**src/rtl/pt_dec_if.sv**
```systemverilog
// pt_dec_if: bundles the OOK input line and the decoded word outputs of pt_dec.
// The master side drives din and observes data/valid/error; the slave side is the decoder.
interface pt_dec_if;
    logic        din;
    logic [23:0] data;
    logic        valid;
    logic        error;

    modport master (
        output din,
        input  data,
        input  valid,
        input  error
    );

    modport slave (
        input  din,
        output data,
        output valid,
        output error
    );
endinterface

```
**src/rtl/pt_dec.sv**
```systemverilog
// pt_dec: PT2262-style OOK receiver. Oversamples din, measures high/low segment
// widths, classifies pulses as 0 (short-high/long-low) or 1 (long-high/short-low)
// and assembles 24 pulses plus a sync gap into a 24-bit word, MSB first.
// Optional feature macro: PT_DEC_CONFIRM_EN -- report a frame only when it repeats
// the previously accepted frame (double-receive qualification).
// ALPHA_CYCLES is the number of clk cycles per encoder oscillator period; it must be >= 2.
module pt_dec #(
    parameter int ALPHA_CYCLES = 4
) (
    input  logic    clk,
    input  logic    rst,
    pt_dec_if.slave bus
);

    localparam int A  = ALPHA_CYCLES;
    localparam int CW = $clog2(64 * A + 2);

    localparam logic [CW-1:0] SHORT_MIN  = CW'(2 * A);
    localparam logic [CW-1:0] SHORT_MAX  = CW'(6 * A);
    localparam logic [CW-1:0] LONG_MIN   = CW'(8 * A);
    localparam logic [CW-1:0] LONG_MAX   = CW'(16 * A);
    localparam logic [CW-1:0] HIGH_LIMIT = CW'(17 * A);
    localparam logic [CW-1:0] GAP_LEN    = CW'(64 * A);
    localparam logic [CW-1:0] CNT_SAT    = CW'(64 * A + 1);
    localparam logic [CW-1:0] CNT_ONE    = CW'(1);
    localparam logic [4:0]    FULL_BITS  = 5'd24;

    typedef enum logic [0:0] {
        HUNT  = 1'b0,
        FRAME = 1'b1
    } state_t;

    state_t state_reg;
    state_t state_next;

    // ------------------------------------------------------------------
    // Input synchronizer: two flops, chained through sync_chain.
    // ------------------------------------------------------------------
    logic [2:0] sync_chain;
    assign sync_chain[0] = bus.din;

    generate
        for (genvar gi = 0; gi < 2; gi++) begin : g_sync
            logic stage_reg;
            // One synchronizer stage, cleared by reset.
            always_ff @(posedge clk) begin
                if (!rst) begin
                    stage_reg <= 1'b0;
                end else begin
                    stage_reg <= sync_chain[gi];
                end
            end
            assign sync_chain[gi+1] = stage_reg;
        end
    endgenerate

    logic din_s;
    logic din_d_reg;
    assign din_s = sync_chain[2];

    // Delayed copy of the synchronized line for edge detection.
    always_ff @(posedge clk) begin
        if (!rst) begin
            din_d_reg <= 1'b0;
        end else begin
            din_d_reg <= din_s;
        end
    end

    logic rise;
    assign rise = din_s & ~din_d_reg;

    // ------------------------------------------------------------------
    // Segment width counters. hcnt holds the last high width through the
    // following low, so both widths of a pulse are present at its ending
    // rising edge.
    // ------------------------------------------------------------------
    logic [CW-1:0] hcnt_reg;
    logic [CW-1:0] lcnt_reg;

    // Saturating high/low counters, restarted at 1 on the opening edge.
    always_ff @(posedge clk) begin
        if (!rst) begin
            hcnt_reg <= '0;
            lcnt_reg <= '0;
        end else if (din_s) begin
            if (!din_d_reg) begin
                hcnt_reg <= CNT_ONE;
            end else if (hcnt_reg != CNT_SAT) begin
                hcnt_reg <= hcnt_reg + CNT_ONE;
            end
        end else begin
            if (din_d_reg) begin
                lcnt_reg <= CNT_ONE;
            end else if (lcnt_reg != CNT_SAT) begin
                lcnt_reg <= lcnt_reg + CNT_ONE;
            end
        end
    end

    // ------------------------------------------------------------------
    // Segment classification
    // ------------------------------------------------------------------
    logic h_short, h_long, l_short, l_long, l_mid;
    logic bit_ok, bit_val;
    logic gap, high_over, rise_data;
    logic [4:0] bitcnt_reg;
    logic fault;

    assign h_short   = (hcnt_reg >= SHORT_MIN) && (hcnt_reg <= SHORT_MAX);
    assign h_long    = (hcnt_reg >= LONG_MIN)  && (hcnt_reg <= LONG_MAX);
    assign l_short   = (lcnt_reg >= SHORT_MIN) && (lcnt_reg <= SHORT_MAX);
    assign l_long    = (lcnt_reg >= LONG_MIN)  && (lcnt_reg <= LONG_MAX);
    assign l_mid     = (lcnt_reg > LONG_MAX)   && (lcnt_reg < GAP_LEN);
    assign bit_ok    = (h_short && l_long) || (h_long && l_short);
    assign bit_val   = h_long;

    // lcnt only sits at exactly GAP_LEN for one low-sampled cycle because it
    // saturates one above, so the gap fires once per low segment.
    assign gap       = !din_d_reg && (lcnt_reg == GAP_LEN);
    // Same trick for the over-long high: fires once, while the high is counted.
    assign high_over = din_d_reg && (hcnt_reg == HIGH_LIMIT);
    // A rising edge that ends an ordinary (non-gap) low closes a pulse.
    assign rise_data = rise && (lcnt_reg < GAP_LEN);

    // Conditions that abandon the current frame and drop back to HUNT.
    assign fault = (state_reg == FRAME) && !gap &&
                   (high_over ||
                    (rise_data && (l_mid ||
                                   ((bitcnt_reg == FULL_BITS) ? !h_short : !bit_ok))));

    // ------------------------------------------------------------------
    // FSM
    // ------------------------------------------------------------------
    // State register.
    always_ff @(posedge clk) begin
        if (!rst) begin
            state_reg <= HUNT;
        end else begin
            state_reg <= state_next;
        end
    end

    // Next-state logic: a sync gap opens a frame, a fault abandons it.
    always_comb begin
        state_next = state_reg;
        case (state_reg)
            HUNT:    if (gap)   state_next = FRAME;
            FRAME:   if (fault) state_next = HUNT;
            default: state_next = HUNT;
        endcase
    end

    logic shift_en, bitcnt_clr, accept_en, error_next;

    // Output/event logic for the datapath and the registered strobes.
    always_comb begin
        shift_en   = 1'b0;
        bitcnt_clr = 1'b0;
        accept_en  = 1'b0;
        error_next = 1'b0;
        case (state_reg)
            HUNT: begin
                bitcnt_clr = gap;
            end
            FRAME: begin
                if (gap) begin
                    bitcnt_clr = 1'b1;
                    accept_en  = (bitcnt_reg == FULL_BITS);
                    error_next = (bitcnt_reg != 5'd0) && (bitcnt_reg != FULL_BITS);
                end else if (fault) begin
                    error_next = 1'b1;
                end else if (rise_data && (bitcnt_reg != FULL_BITS)) begin
                    shift_en = 1'b1;
                end
            end
            default: ;
        endcase
    end

    // ------------------------------------------------------------------
    // Datapath
    // ------------------------------------------------------------------
    logic [23:0] shreg_reg;
    logic        error_reg;

    // Bit counter, shift register and the error strobe.
    always_ff @(posedge clk) begin
        if (!rst) begin
            bitcnt_reg <= 5'd0;
            shreg_reg  <= '0;
            error_reg  <= 1'b0;
        end else begin
            if (bitcnt_clr) begin
                bitcnt_reg <= 5'd0;
            end else if (shift_en) begin
                bitcnt_reg <= bitcnt_reg + 5'd1;
            end
            if (shift_en) begin
                shreg_reg <= {shreg_reg[22:0], bit_val};
            end
            error_reg <= error_next;
        end
    end

    logic [23:0] data_reg;
    logic        valid_reg;

`ifdef PT_DEC_CONFIRM_EN
    logic [23:0] cmp_reg;
    logic        cmp_loaded_reg;

    // Accept only a frame that repeats the previous one; errors forget it.
    always_ff @(posedge clk) begin
        if (!rst) begin
            data_reg       <= '0;
            valid_reg      <= 1'b0;
            cmp_reg        <= '0;
            cmp_loaded_reg <= 1'b0;
        end else begin
            valid_reg <= 1'b0;
            if (accept_en) begin
                if (cmp_loaded_reg && (cmp_reg == shreg_reg)) begin
                    data_reg  <= shreg_reg;
                    valid_reg <= 1'b1;
                end else begin
                    cmp_reg        <= shreg_reg;
                    cmp_loaded_reg <= 1'b1;
                end
            end else if (error_next) begin
                cmp_loaded_reg <= 1'b0;
            end
        end
    end
`else
    // Every complete frame is published at once.
    always_ff @(posedge clk) begin
        if (!rst) begin
            data_reg  <= '0;
            valid_reg <= 1'b0;
        end else begin
            valid_reg <= accept_en;
            if (accept_en) begin
                data_reg <= shreg_reg;
            end
        end
    end
`endif

    assign bus.data  = data_reg;
    assign bus.valid = valid_reg;
    assign bus.error = error_reg;

endmodule
```
**src/flat_wrapper.sv**
```systemverilog
// flat-port wrapper written by rule: the top's interface ports become plain ports
module pt_dec_flat 
#(
    parameter int ALPHA_CYCLES = 4
)
  (clk, rst, bus_din, bus_data, bus_valid, bus_error);
  pt_dec_if bus_i ();
  input  logic clk;
  input  logic rst;
  input wire logic [$bits(bus_i.din)-1:0] bus_din;
  output wire logic [$bits(bus_i.data)-1:0] bus_data;
  output wire logic [$bits(bus_i.valid)-1:0] bus_valid;
  output wire logic [$bits(bus_i.error)-1:0] bus_error;
  assign bus_i.din = bus_din;
  assign bus_data = bus_i.data;
  assign bus_valid = bus_i.valid;
  assign bus_error = bus_i.error;
  pt_dec #(.ALPHA_CYCLES(ALPHA_CYCLES)) u_core (.clk(clk), .rst(rst), .bus(bus_i));
endmodule
```
**config.mk**
```make
export PLATFORM = ihp-sg13g2
export DESIGN_NAME = pt_dec_flat
export DESIGN_NICKNAME = d
export VERILOG_FILES = /design/src/rtl/pt_dec_if.sv /design/src/rtl/pt_dec.sv /design/src/flat_wrapper.sv
export SDC_FILE = /design/constraint.sdc
export NUM_CORES = 1
export LEC_CHECK = 0
export ABC_AREA = 1
export CAP_MARGIN = 30
export CORE_AREA = 24 24 129 132
export DETAILED_ROUTE_END_ITERATION = 12
export DIE_AREA = 0 0 153 156
export DONT_BUFFER_PORTS = 1
export HOLD_SLACK_MARGIN = 0.03
export PLACE_DENSITY_LB_ADDON = 0.12
export SLEW_MARGIN = 10
export SYNTH_ARGS = -nofsm -noshare
export SYNTH_HDL_FRONTEND = slang
export SYNTH_SLANG_ARGS = --single-unit
```
**constraint.sdc**
```tcl
create_clock -name clk -period 1.55 [get_ports clk]
set_input_delay 0.0775 -clock clk [delete_from_list [all_inputs] [get_ports clk]]
set_output_delay 0.0775 -clock clk [all_outputs]
set_load 0.005 [all_outputs]
```
==> results of run 1 <==
power groups by stage:
stage,clock [uW],sequential (uW),combinational [uW]
5_1_grt,1390,2710,97.1
4_1_cts,1310,2710,76.0
2_1_floorplan,0,2730,58.9
3_3_place_gp,0,2740,61.4
6_report,1290,2710,83.0
3_5_place_dp,0,2740,62.1
kinds of logic after synthesis:
group | count (synthesis) | synth area share, %
buffers and inverters | 77 | 8.207
xor gates and xnor gates | 4 | 0.8667
DFF | 77 | 56.31
other | 1 | 0.1083
and+or+nand+nor | 170 | 21.21
AOI/OAI and AO/OA | 97 | 13.30
layout make-up:
cell class,instances,area share (%)
Sequential cell,77,48.44
Clock inverter,3,0.2096
Clock buffer,17,5.030
Inverter,56,4.029
Multi-Input combinational cell,271,30.65
Tie cell,77,7.173
Timing Repair Buffer,38,4.471
worst register-to-register path: cells and delay by family (launching register included):
family | cells | stage delay (ns)
flops | 1 | 0.21
compound gates | 1 | 0.10
simple gates | 12 | 0.77
buf+inv | 2 | 0.20
timing repair:
item,CTS,global route
endpoints found under the hold margin,35,0
gates resized for setup,0,9
setup buffers,0,2
setup endpoints to repair,0,24
hold buffers,4,0
per-layer routing:
layer   wire, um  track usage, %  up-vias
Metal5         0               0        -
Metal4       365               0        0
Metal1         -               -     1599
Metal2      5871           16.32     1237
Metal3      4259           9.009       51
how the worst max path moves through the flow:
stage | to
detailed placement | u_core.shreg_reg[13]
CTS | u_core.hcnt_reg[5]
floorplan | u_core.shreg_reg[10]
global placement | u_core.shreg_reg[19]
finish | u_core.shreg_reg[13]
global route | u_core.shreg_reg[13]
layout by cell type, fill, tap and decap left out, types with 2 or more instances in the layout:
cell,Yosys,routed
a21oi_1,63,63
nand3_1,37,37
dlygate4sd3_1,0,4
buf_4,1,3
nor2_2,2,3
nor2_1,36,35
nand2b_2,2,2
buf_1,10,28
nand2_2,3,3
inv_2,2,2
nor2b_1,3,3
tiehi,1,77
nor4_1,2,2
buf_8,4,17
inv_1,53,56
buf_2,6,3
nand2b_1,3,3
dfrbpq_1,77,76
a21oi_2,2,2
xnor2_1,3,3
nand2_1,59,59
nor3_1,15,13
o21ai_1,32,32
nor3_2,2,4
metrics by stage:
step	utilization, %	hold WS [ns]
after floorplan	-	0.1606
after global placement	67.67	0.1660
after detailed placement	67.74	0.1690
after CTS	72.17	0.1621
after global routing	72.95	0.1638
final	72.95	0.1821
==> PnR_summary.wiki, run 1 <==
{| class="wikitable"
! Metric !! Value
|-
| Clock slew at the register clock pins of the worst setup and hold paths || 0.04 ns
|-
| Number of violations of the max-capacitance limit || 0
|-
| FF-to-FF setup slack || 0.15 ns
|-
| Internal cell power || 3505 uW
|-
| Largest delay share family, worst path || simple AND/OR/NAND/NOR gates
|-
| Crit path DAT || 1.61 ns
|-
| Endpoint of the most critical register-to-register path || u_core.shreg_reg[13]
|-
| Initial antenna violation count || 0
|-
| Final hold vios || 0
|-
| Fmax || 712.4 MHz
|-
| Cells taking the most area after synthesis || dfrbpq_1 (56%), a21oi_1 (8.5%), nand2_1 (6.4%), nand3_1 (5.0%), o21ai_1 (4.3%)
|-
| Cell taking the most area after synthesis || dfrbpq_1
|-
| Insertion delay to the later sink of the worst-skew pair || 0.33 ns
|-
| Most common cell in the synthesized netlist || dfrbpq_1
|-
| Min-Delay Path Class || primary input to register
|-
| Share of layout cells above drive strength 1 || 7.792%
|-
| Layout Cells excl Fill || 539
|-
| Peak supply drop || 4.107 mV
|-
| Cts bufs inserted || 17
|-
| Leakage || 0.2163 uW
|-
| Setup TNS || 0 ns
|-
| Timing startpoint of the critical path || u_core.lcnt_reg[0]
|-
| Placeable core area || 10680 sq um
|-
| Pin count of the biggest net entering global routing || 31
|-
| Hold path startpoint || rst
|-
| Count of H-tree levels built during CTS || 4
|-
| Grt total ovfl || 0
|-
| Reg2reg path depth || 15
|-
| Critical Path, Cell by Cell || nor2_2 -> nand2_1 -> nand2b_1 -> nand2_1 -> nor2_1 -> nand2_1 -> nand2_1 -> nand2_1 -> nand2_1 -> nand2_2 -> nand2_2 -> buf_1 -> buf_4 -> nand3_1 -> a21oi_1
|-
| Synthesized cell area || 6699 sq um
|-
| Count of final setup violators || 0
|-
| Most used cell, CP || nand2_1
|-
| Failing checks || fanout limit
|-
| Sw frac || 14.07%
|-
| Transition time at the pin with the least slew margin || 0.1903 ns
|-
| Relative contribution of the clock network to total power || 31.5%
|-
| Die height || 156 um
|-
| Register area share after synthesis || 56.31%
|-
| Overall power of the completed layout || 4079 uW
|-
| Clock sink total || 77
|-
| Combined flip-flop and latch cell area || 3774 sq um
|-
| Status || finished with violations
|-
| First-pass GRT wire length || 16650 um
|-
| Area after DPL || 7234 sq um
|-
| Post-synth top area share || 56.31%
|-
| Critical Path RT || 1.75 ns
|-
| Number of buffer and inverter instances along the worst setup path || 2
|-
| Fraction of power consumed by combinational cells || 2.0%
|-
| Setup slack after placement || 0.05636 ns
|-
| Total GRT Usage || 6.101%
|-
| Antenna diode instance count || 0
|-
| Drt first pass iters || 4
|-
| Mean routed wirelength per cell || 19.47 um
|-
| Width of the chip || 153 um
|-
| Number of max-fanout violations in the final report || 1
|-
| Num tapcells || 0
|-
| Vias || 2887
|-
| Dpl hpwl || 7721 um
|-
| Number of library cell types mapped by synthesis || 31
|-
| DRC violation total after the first TritonRoute iteration || 177
|-
| Synth warnings || 1
|-
| List of most frequent post-synthesis cells || dfrbpq_1 (77), a21oi_1 (63), nand2_1 (59)
|-
| Fin area || 7791 sq um
|-
| Most frequently used flop master after synthesis || dfrbpq_1
|-
| Critical Path Slowest Stage Cell || dfrbpq_2
|-
| # IOs || 29
|-
| Total wirelength of the detailed-routed design || 10500 um
|-
| Buffers from clock root to sink, at most || 2
|-
| Biggest fanout along the worst timing path || 8
|-
| Total number of cells along the worst setup path || 15
|-
| CP Capture Type || register
|-
| DRC violation count after routing || 0
|-
| Vias in the first global route || 2746
|-
| Final setup slack of the worst path || 0.1464 ns
|-
| Worst setup skew after layout || 0.003891 ns
|-
| Net total in the final layout || 541
|-
| Worst path max stage delay || 0.21 ns
|-
| Initial Utilization || 62.73%
|-
| Sequential share of power || 66.4%
|-
| Per-instance average area after synthesis || 15.72 sq um
|-
| Count of fill cells added during filler insertion || 491
|-
| End point of the worst hold path || u_core.din_s
|-
| GP Congestion || 0.4760
|-
| Classification of the worst setup path || register to register
|-
| Post-route ant nets || 0
|-
| Areal power density over the cells || 523.6 nW/um^2
|-
| Origin of the critical flop-to-flop path || u_core.lcnt_reg[0]
|-
| Growth of design area from synthesis to finish || 16.31%
|-
| Tightest slew margin relative to the limit || 92.41%
|-
| CTS tree || done
|-
| NetSw || 574.1 uW
|-
| Final critical-path required period || 1.404 ns
|-
| Die outline area || 23870 sq um
|-
| Root Buffer Master || buf_4
|-
| Worst hold path stage count || 3
|-
| Type of element launching the critical path || register
|-
| Total of buffers placed on input and output ports || 0
|-
| Count of state elements after synthesis || 77
|-
| Syn Inst Count || 426
|-
| Multi-input gate area || 2388 sq um
|-
| Inst Count DP || 508
|-
| Count of final max-slew check failures || 0
|-
| Site row count || 27
|-
| Portion of the clock cycle consumed by the worst path in the final layout || 90.56%
|-
| Number of vias per cell after detailed routing || 5.356
|}
Power figures use the tool's default switching activity.
==> run 2, diff against run 1 <==
--- a/config.mk
+++ b/config.mk
@@ -12,7 +12,8 @@
 export DIE_AREA = 0 0 153 156
 export DONT_BUFFER_PORTS = 1
 export HOLD_SLACK_MARGIN = 0.03
-export PLACE_DENSITY_LB_ADDON = 0.12
+export PLACE_DENSITY = 0.81
+export SETUP_SLACK_MARGIN = 0.02
 export SLEW_MARGIN = 10
 export SYNTH_ARGS = -nofsm -noshare
 export SYNTH_HDL_FRONTEND = slang
==> PnR_summary.wiki, run 2 (same netlist as run 1, synthesis figures left out) <==
{| class="wikitable"
! Metric !! Value
|-
| Status || finished with violations
|-
| Die outline area || 23870 sq um
|-
| Overall power of the completed layout || 4090 uW
|-
| Initial antenna violation count || 0
|-
| Count of fill cells added during filler insertion || 498
|-
| Tightest slew margin relative to the limit || 91.89%
|-
| Areal power density over the cells || 521.6 nW/um^2
|-
| Total GRT Usage || 6.746%
|-
| Post-route ant nets || 0
|-
| Initial Utilization || 62.73%
|-
| Mean routed wirelength per cell || 20.83 um
|-
| Leakage || 0.2123 uW
|-
| Num tapcells || 0
|-
| Area after DPL || 7234 sq um
|-
| Site row count || 27
|-
| Fmax || 715.8 MHz
|-
| Count of final setup violators || 0
|-
| CP Capture Type || register
|-
| Number of violations of the max-capacitance limit || 0
|-
| Worst setup skew after layout || 0.004435 ns
|-
| Biggest fanout along the worst timing path || 7
|-
| Fin area || 7840 sq um
|-
| Endpoint of the most critical register-to-register path || u_core.shreg_reg[19]
|-
| Origin of the critical flop-to-flop path || u_core.hcnt_reg[1]
|-
| Width of the chip || 153 um
|-
| Classification of the worst setup path || register to register
|-
| # IOs || 29
|-
| Final critical-path required period || 1.397 ns
|-
| Share of layout cells above drive strength 1 || 7.904%
|-
| Portion of the clock cycle consumed by the worst path in the final layout || 90.14%
|-
| Reg2reg path depth || 14
|-
| Most frequent cells in the layout || dfrbpq_1 (77), tiehi (77), a21oi_1 (63), nand2_1 (58), inv_1 (56)
|-
| Timing startpoint of the critical path || u_core.hcnt_reg[1]
|-
| Critical Path RT || 1.76 ns
|-
| DRC violation total after the first TritonRoute iteration || 210
|-
| Cts bufs inserted || 17
|-
| Grt total ovfl || 0
|-
| Insertion delay to the later sink of the worst-skew pair || 0.33 ns
|-
| Count of H-tree levels built during CTS || 4
|-
| Total wirelength of the detailed-routed design || 11330 um
|-
| Layout Cells excl Fill || 544
|-
| GP Congestion || 0.4814
|-
| Buffers from clock root to sink, at most || 2
|-
| DRC violation count after routing || 0
|-
| Clock slew at the register clock pins of the worst setup and hold paths || 0.03 ns
|-
| Clock sink total || 77
|-
| First-pass GRT wire length || 18340 um
|-
| FF-to-FF setup slack || 0.15 ns
|-
| Number of vias per cell after detailed routing || 5.548
|-
| Total of buffers placed on input and output ports || 0
|-
| Root Buffer Master || buf_4
|-
| Count of final max-slew check failures || 0
|-
| Antenna diode instance count || 0
|-
| Number of max-fanout violations in the final report || 1
|-
| Termination of the worst setup path || u_core.shreg_reg[19]
|-
| Peak supply drop || 5.009 mV
|-
| Crit path DAT || 1.60 ns
|-
| Drt first pass iters || 6
|-
| Final hold vios || 0
|-
| Placeable core area || 10680 sq um
|-
| Unrepaired setup endpoints after global routing || false
|-
| Inst Count DP || 511
|-
| Die height || 156 um
|-
| Vias || 3018
|-
| Growth of design area from synthesis to finish || 17.04%
|-
| CTS tree || done
|-
| Type of element launching the critical path || register
|-
| Net total in the final layout || 546
|-
| Min-Delay Path Class || primary input to register
|-
| Vias in the first global route || 2986
|-
| Transition time at the pin with the least slew margin || 0.2033 ns
|-
| Dpl hpwl || 8074 um
|-
| Pin count of the biggest net entering global routing || 27
|-
| Setup TNS || 0 ns
|-
| Failing checks || fanout limit
|}
-- run 2: changes by cell type in the layout (fill, tap and decap cells not counted), moves of 2 or more --
cell           change
nor3_2             -2
dlygate4sd3_1      +4
buf_2              +5
buf_1              -3
nor3_1             +2
-- run 2: final cells by class --
| cell class | count | area, sq um | area share [%] |
|---|---|---|---|
| multi-input cells | 271 | 2373 | 30.27 |
| repair buffers | 43 | 413.7 | 5.277 |
| flip-flops and latches | 77 | 3772 | 48.11 |
| clock buffers | 17 | 391.9 | 4.999 |
| inverters | 56 | 313.9 | 4.004 |
| tie cells | 77 | 558.8 | 7.128 |
| clock inverters | 3 | 16.33 | 0.2083 |
-- run 2: worst min path at each step --
stage | startpoint | end | cells past startpoint
after floorplan | bus_din | u_core.g_sync[0].stage_reg | 2
after global placement | bus_din | u_core.g_sync[0].stage_reg | 2
after detailed placement | bus_din | u_core.g_sync[0].stage_reg | 2
after CTS | rst | u_core.din_s | 3
after global routing | rst | u_core.g_sync[0].stage_reg | 3
final | rst | u_core.g_sync[0].stage_reg | 3
-- run 2: routing by layer --
layer	wire length (um)	track usage, %
Metal5	9	0
Metal4	430	0.2701
Metal3	4591	10.17
Metal2	6302	17.50
-- run 2: timing repair --
item | CTS | global route
hold buffers | 8 | 0
gates resized for setup | 0 | 12
hold endpoints to repair | 32 | 0
setup endpoints to repair | 0 | 28
setup buffers | 0 | 1
-- run 2: metrics by stage --
step / hold WS (ns) / util, % / worst slack [ns]
2_1_floorplan: 0.1606 / - / 0.3860
3_3_place_gp: 0.1719 / 67.74 / 0.1706
3_5_place_dp: 0.1717 / 67.74 / 0.1007
4_1_cts: 0.1633 / 72.78 / 0.02047
5_1_grt: 0.1591 / 73.41 / 0.02986
6_report: 0.1814 / 73.41 / 0.1529
-- run 2: where the power goes --
group,internal (uW),total [uW],switching (uW)
sequential,2700,2710,8.72
clock,783,1290,506
combinational,26.0,91.0,65.0
total,3510,4090,580
-- run 2: critical path, stage by stage (launching register included) --
cell	delay [ns]
dfrbpq_1	0.21
inv_1	0.06
nand2_2	0.09
nor2_2	0.08
nand3_1	0.10
nand2_2	0.07
nand2_1	0.06
nand2_1	0.03
nand2_1	0.05
nand2_1	0.06
nand4_1	0.11
buf_2	0.13
buf_2	0.12
nand2_1	0.05
a21oi_1	0.07
==> run 3, diff against run 2 <==
--- a/config.mk
+++ b/config.mk
@@ -5,11 +5,10 @@
 export SDC_FILE = /design/constraint.sdc
 export NUM_CORES = 1
 export LEC_CHECK = 0
-export ABC_AREA = 1
 export CAP_MARGIN = 30
-export CORE_AREA = 24 24 129 132
+export CORE_AREA = 24 24 131 134
 export DETAILED_ROUTE_END_ITERATION = 12
-export DIE_AREA = 0 0 153 156
+export DIE_AREA = 0 0 155 158
 export DONT_BUFFER_PORTS = 1
 export HOLD_SLACK_MARGIN = 0.03
 export PLACE_DENSITY = 0.81
==> PnR_summary.wiki, run 3 <==
{| class="wikitable"
! Metric !! Value
|-
| Fmax || 687.8 MHz
|-
| Fraction of synthesized area in multiplexers || 6.551%
|-
| Largest delay share family, worst path || simple AND/OR/NAND/NOR gates
|-
| Insertion delay to the later sink of the worst-skew pair || 0.33 ns
|-
| Net total in the final layout || 500
|-
| Critical Path Slowest Stage Cell || a221oi_1
|-
| Multi-input gate area || 2852 sq um
|-
| Post-synthesis xor/xnor area fraction || 3.145%
|-
| Syn Inst Count || 372
|-
| Status || finished with violations
|-
| Worst path max stage delay || 0.23 ns
|-
| Layout Cells excl Fill || 498
|-
| Sequential share of power || 66.4%
|-
| Growth of design area from synthesis to finish || 16.80%
|-
| Overall power of the completed layout || 4074 uW
|-
| Share of layout cells above drive strength 1 || 11.85%
|-
| Final hold vios || 0
|-
| Vias || 2798
|-
| NetSw || 567.8 uW
|-
| Cell taking the most area after synthesis || dfrbpq_1
|-
| Metal4 usage || 0%
|-
| Dpl hpwl || 8001 um
|-
| Worst setup skew after layout || 0.005571 ns
|-
| Combined flip-flop and latch cell area || 3772 sq um
|-
| Number of library cell types mapped by synthesis || 35
|-
| CP Capture Type || register
|-
| Most frequent cells in the layout || dfrbpq_1 (77), tiehi (77), buf_1 (36), o21ai_1 (35), and2_1 (33)
|-
| Metal2 track utilization from global routing || 16.58%
|-
| Count of state elements after synthesis || 77
|-
| Die height || 158 um
|-
| Crit path DAT || 1.66 ns
|-
| Type of element launching the critical path || register
|-
| Num tapcells || 0
|-
| Synth warnings || 1
|-
| Internal cell power || 3506 uW
|-
| Relative contribution of the clock network to total power || 31.4%
|-
| Critical Path RT || 1.76 ns
|-
| Origin of the critical flop-to-flop path || u_core.bitcnt_reg[1]
|-
| Site row count || 28
|-
| Count of final max-slew check failures || 0
|-
| Area fraction in compound gates after synthesis || 9.696%
|-
| GP Congestion || 0.4886
|-
| Fraction of power consumed by combinational cells || 2.2%
|-
| End point of the worst hold path || u_core.g_sync[0].stage_reg
|-
| Cells taking the most area after synthesis || dfrbpq_1 (54%), mux2_1 (6.6%), o21ai_1 (4.6%), and2_1 (4.5%), a21oi_1 (4.1%)
|-
| Worst hold path stage count || 2
|-
| Transition time at the pin with the least slew margin || 0.3543 ns
|-
| Combinational family with the most area after synthesis || simple AND/OR/NAND/NOR gates
|-
| Sw frac || 13.94%
|-
| Hold path startpoint || rst
|-
| Width of the chip || 155 um
|-
| Leakage || 0.2447 uW
|-
| # IOs || 29
|-
| Classification of the worst setup path || register to register
|-
| Unrepaired setup endpoints after global routing || false
|-
| Most heavily used metal layer in global routing || Metal2
|-
| Post-synth top area share || 54.48%
|-
| Clock slew at the register clock pins of the worst setup and hold paths || 0.03 ns
|-
| Inst Count DP || 461
|-
| Count of final setup violators || 0
|-
| Portion of the clock cycle consumed by the worst path in the final layout || 93.80%
|-
| Number of max-fanout violations in the final report || 1
|-
| List of most frequent post-synthesis cells || dfrbpq_1 (77), o21ai_1 (35), and2_1 (34)
|-
| Count of fill cells added during filler insertion || 503
|-
| Global-route Metal3 utilization || 9.529%
|-
| Synthesized cell area || 6924 sq um
|-
| Drt first pass iters || 4
|-
| Final critical-path required period || 1.454 ns
|-
| Pin count of the biggest net entering global routing || 34
|-
| Peak supply drop || 4.673 mV
|-
| Cts bufs inserted || 17
|-
| Tightest slew margin relative to the limit || 85.87%
|-
| Min-Delay Path Class || primary input to register
|-
| Number of vias per cell after detailed routing || 5.618
|-
| Critical Path, Cell by Cell || nor3_2 -> nand3_1 -> a221oi_1 -> a21o_2 -> and2_2 -> buf_8 -> mux2_1
|-
| Biggest fanout along the worst timing path || 8
|-
| Die outline area || 24490 sq um
|-
| FF-to-FF setup slack || 0.1 ns
|-
| Total wirelength of the detailed-routed design || 11080 um
|-
| Failing checks || fanout limit
|-
| Total of buffers placed on input and output ports || 0
|-
| Vias in the first global route || 2854
|-
| Number of buffer and inverter instances along the worst setup path || 1
|-
| Placeable core area || 11280 sq um
|-
| Root Buffer Master || buf_4
|-
| Antenna diode instance count || 0
|-
| Buffers from clock root to sink, at most || 2
|-
| Mean routed wirelength per cell || 22.25 um
|-
| DRC violation total after the first TritonRoute iteration || 141
|-
| Post-route ant nets || 0
|-
| Endpoint of the most critical register-to-register path || u_core.shreg_reg[10]
|-
| Basic-gate share of the synthesized area counting and, or, nand and nor cells || 21.67%
|-
| Count of H-tree levels built during CTS || 4
|-
| Per-instance average area after synthesis || 18.61 sq um
|-
| Initial Utilization || 61.39%
|-
| DRC violation count after routing || 0
|-
| Clock sink total || 77
|-
| Number of violations of the max-capacitance limit || 0
|-
| Initial antenna violation count || 0
|-
| First-pass GRT wire length || 17620 um
|-
| Areal power density over the cells || 503.8 nW/um^2
|-
| Most frequently used flop master after synthesis || dfrbpq_1
|-
| CTS tree || done
|-
| Register area share after synthesis || 54.48%
|-
| Most common cell in the synthesized netlist || dfrbpq_1
|-
| Total GRT Usage || 6.305%
|-
| Grt total ovfl || 0
|-
| Reg2reg path depth || 7
|}
==> run 3: how the worst max path moves through the flow <==
stage / startpoint / to / slack, ns / depth (start not counted)
after floorplan: u_core.hcnt_reg[0] / u_core.bitcnt_reg[0] / 0.22 / 8
after global placement: u_core.lcnt_reg[1] / u_core.shreg_reg[9] / 0.04 / 7
after detailed placement: u_core.bitcnt_reg[1] / u_core.shreg_reg[15] / -0.005 / 7
after CTS: u_core.bitcnt_reg[1] / u_core.shreg_reg[10] / 0.08 / 7
after global routing: u_core.bitcnt_reg[1] / u_core.shreg_reg[15] / 0.002 / 7
final: u_core.bitcnt_reg[1] / u_core.shreg_reg[10] / 0.1 / 7
==> run 3: power groups by stage <==
stage | combinational [uW] | sequential (uW) | clock (uW)
global placement | 66.5 | 2730 | 0
floorplan | 59.6 | 2730 | 0
finish | 89.3 | 2700 | 1280
CTS | 81.3 | 2700 | 1300
detailed placement | 67.6 | 2730 | 0
global route | 103 | 2700 | 1390
==> run 3: timing repair <==
item / 4_1_cts / 5_1_grt
setup endpoints to repair: 20 / 45
setup buffers: 0 / 7
pin swaps: 0 / 6
endpoints found under the hold margin: 50 / 0
hold buffers: 4 / 0
resized for setup: 1 / 2
==> run 3: area by class of cell <==
cell class	count	area share, %
Timing Repair Buffer	48	5.654
Inverter	7	0.4712
Multi-Input combinational cell	269	35.27
Sequential cell	77	46.65
Tie cell	77	6.910
Clock buffer	17	4.846
Clock inverter	3	0.2019
==> run 3: cells by family (layout without fill, tap and decap cells) <==
family | Yosys count | count (layout)
and+or+nand+nor | 158 | 158
other | 1 | 77
DFF | 77 | 77
buffers and inverters | 25 | 75
xor gates and xnor gates | 15 | 15
muxes | 25 | 25
AOI/OAI and AO/OA | 71 | 71
==> run 3: per-stage QoR <==
step	cell area [sq um]	setup WS [ns]	hold WS, ns	setup TNS [ns]	utilization, %
finish	8087	0.09610	0.2100	0	71.70
CTS	7967	0.08129	0.1999	0	70.64
global route	8087	0.002412	0.2086	0	71.70
detailed placement	7492	-0.005203	0.1712	-0.01250	66.43
global placement	7492	0.04472	0.1724	0	66.43
floorplan	7475	0.2248	0.1688	0	-
==> run 3: metal layers <==
layer   wire [um]  part of all wire (%)
Metal2       6004                    54
Metal3       4734                    43
Metal4        342                   3.1
Metal5          0                     0
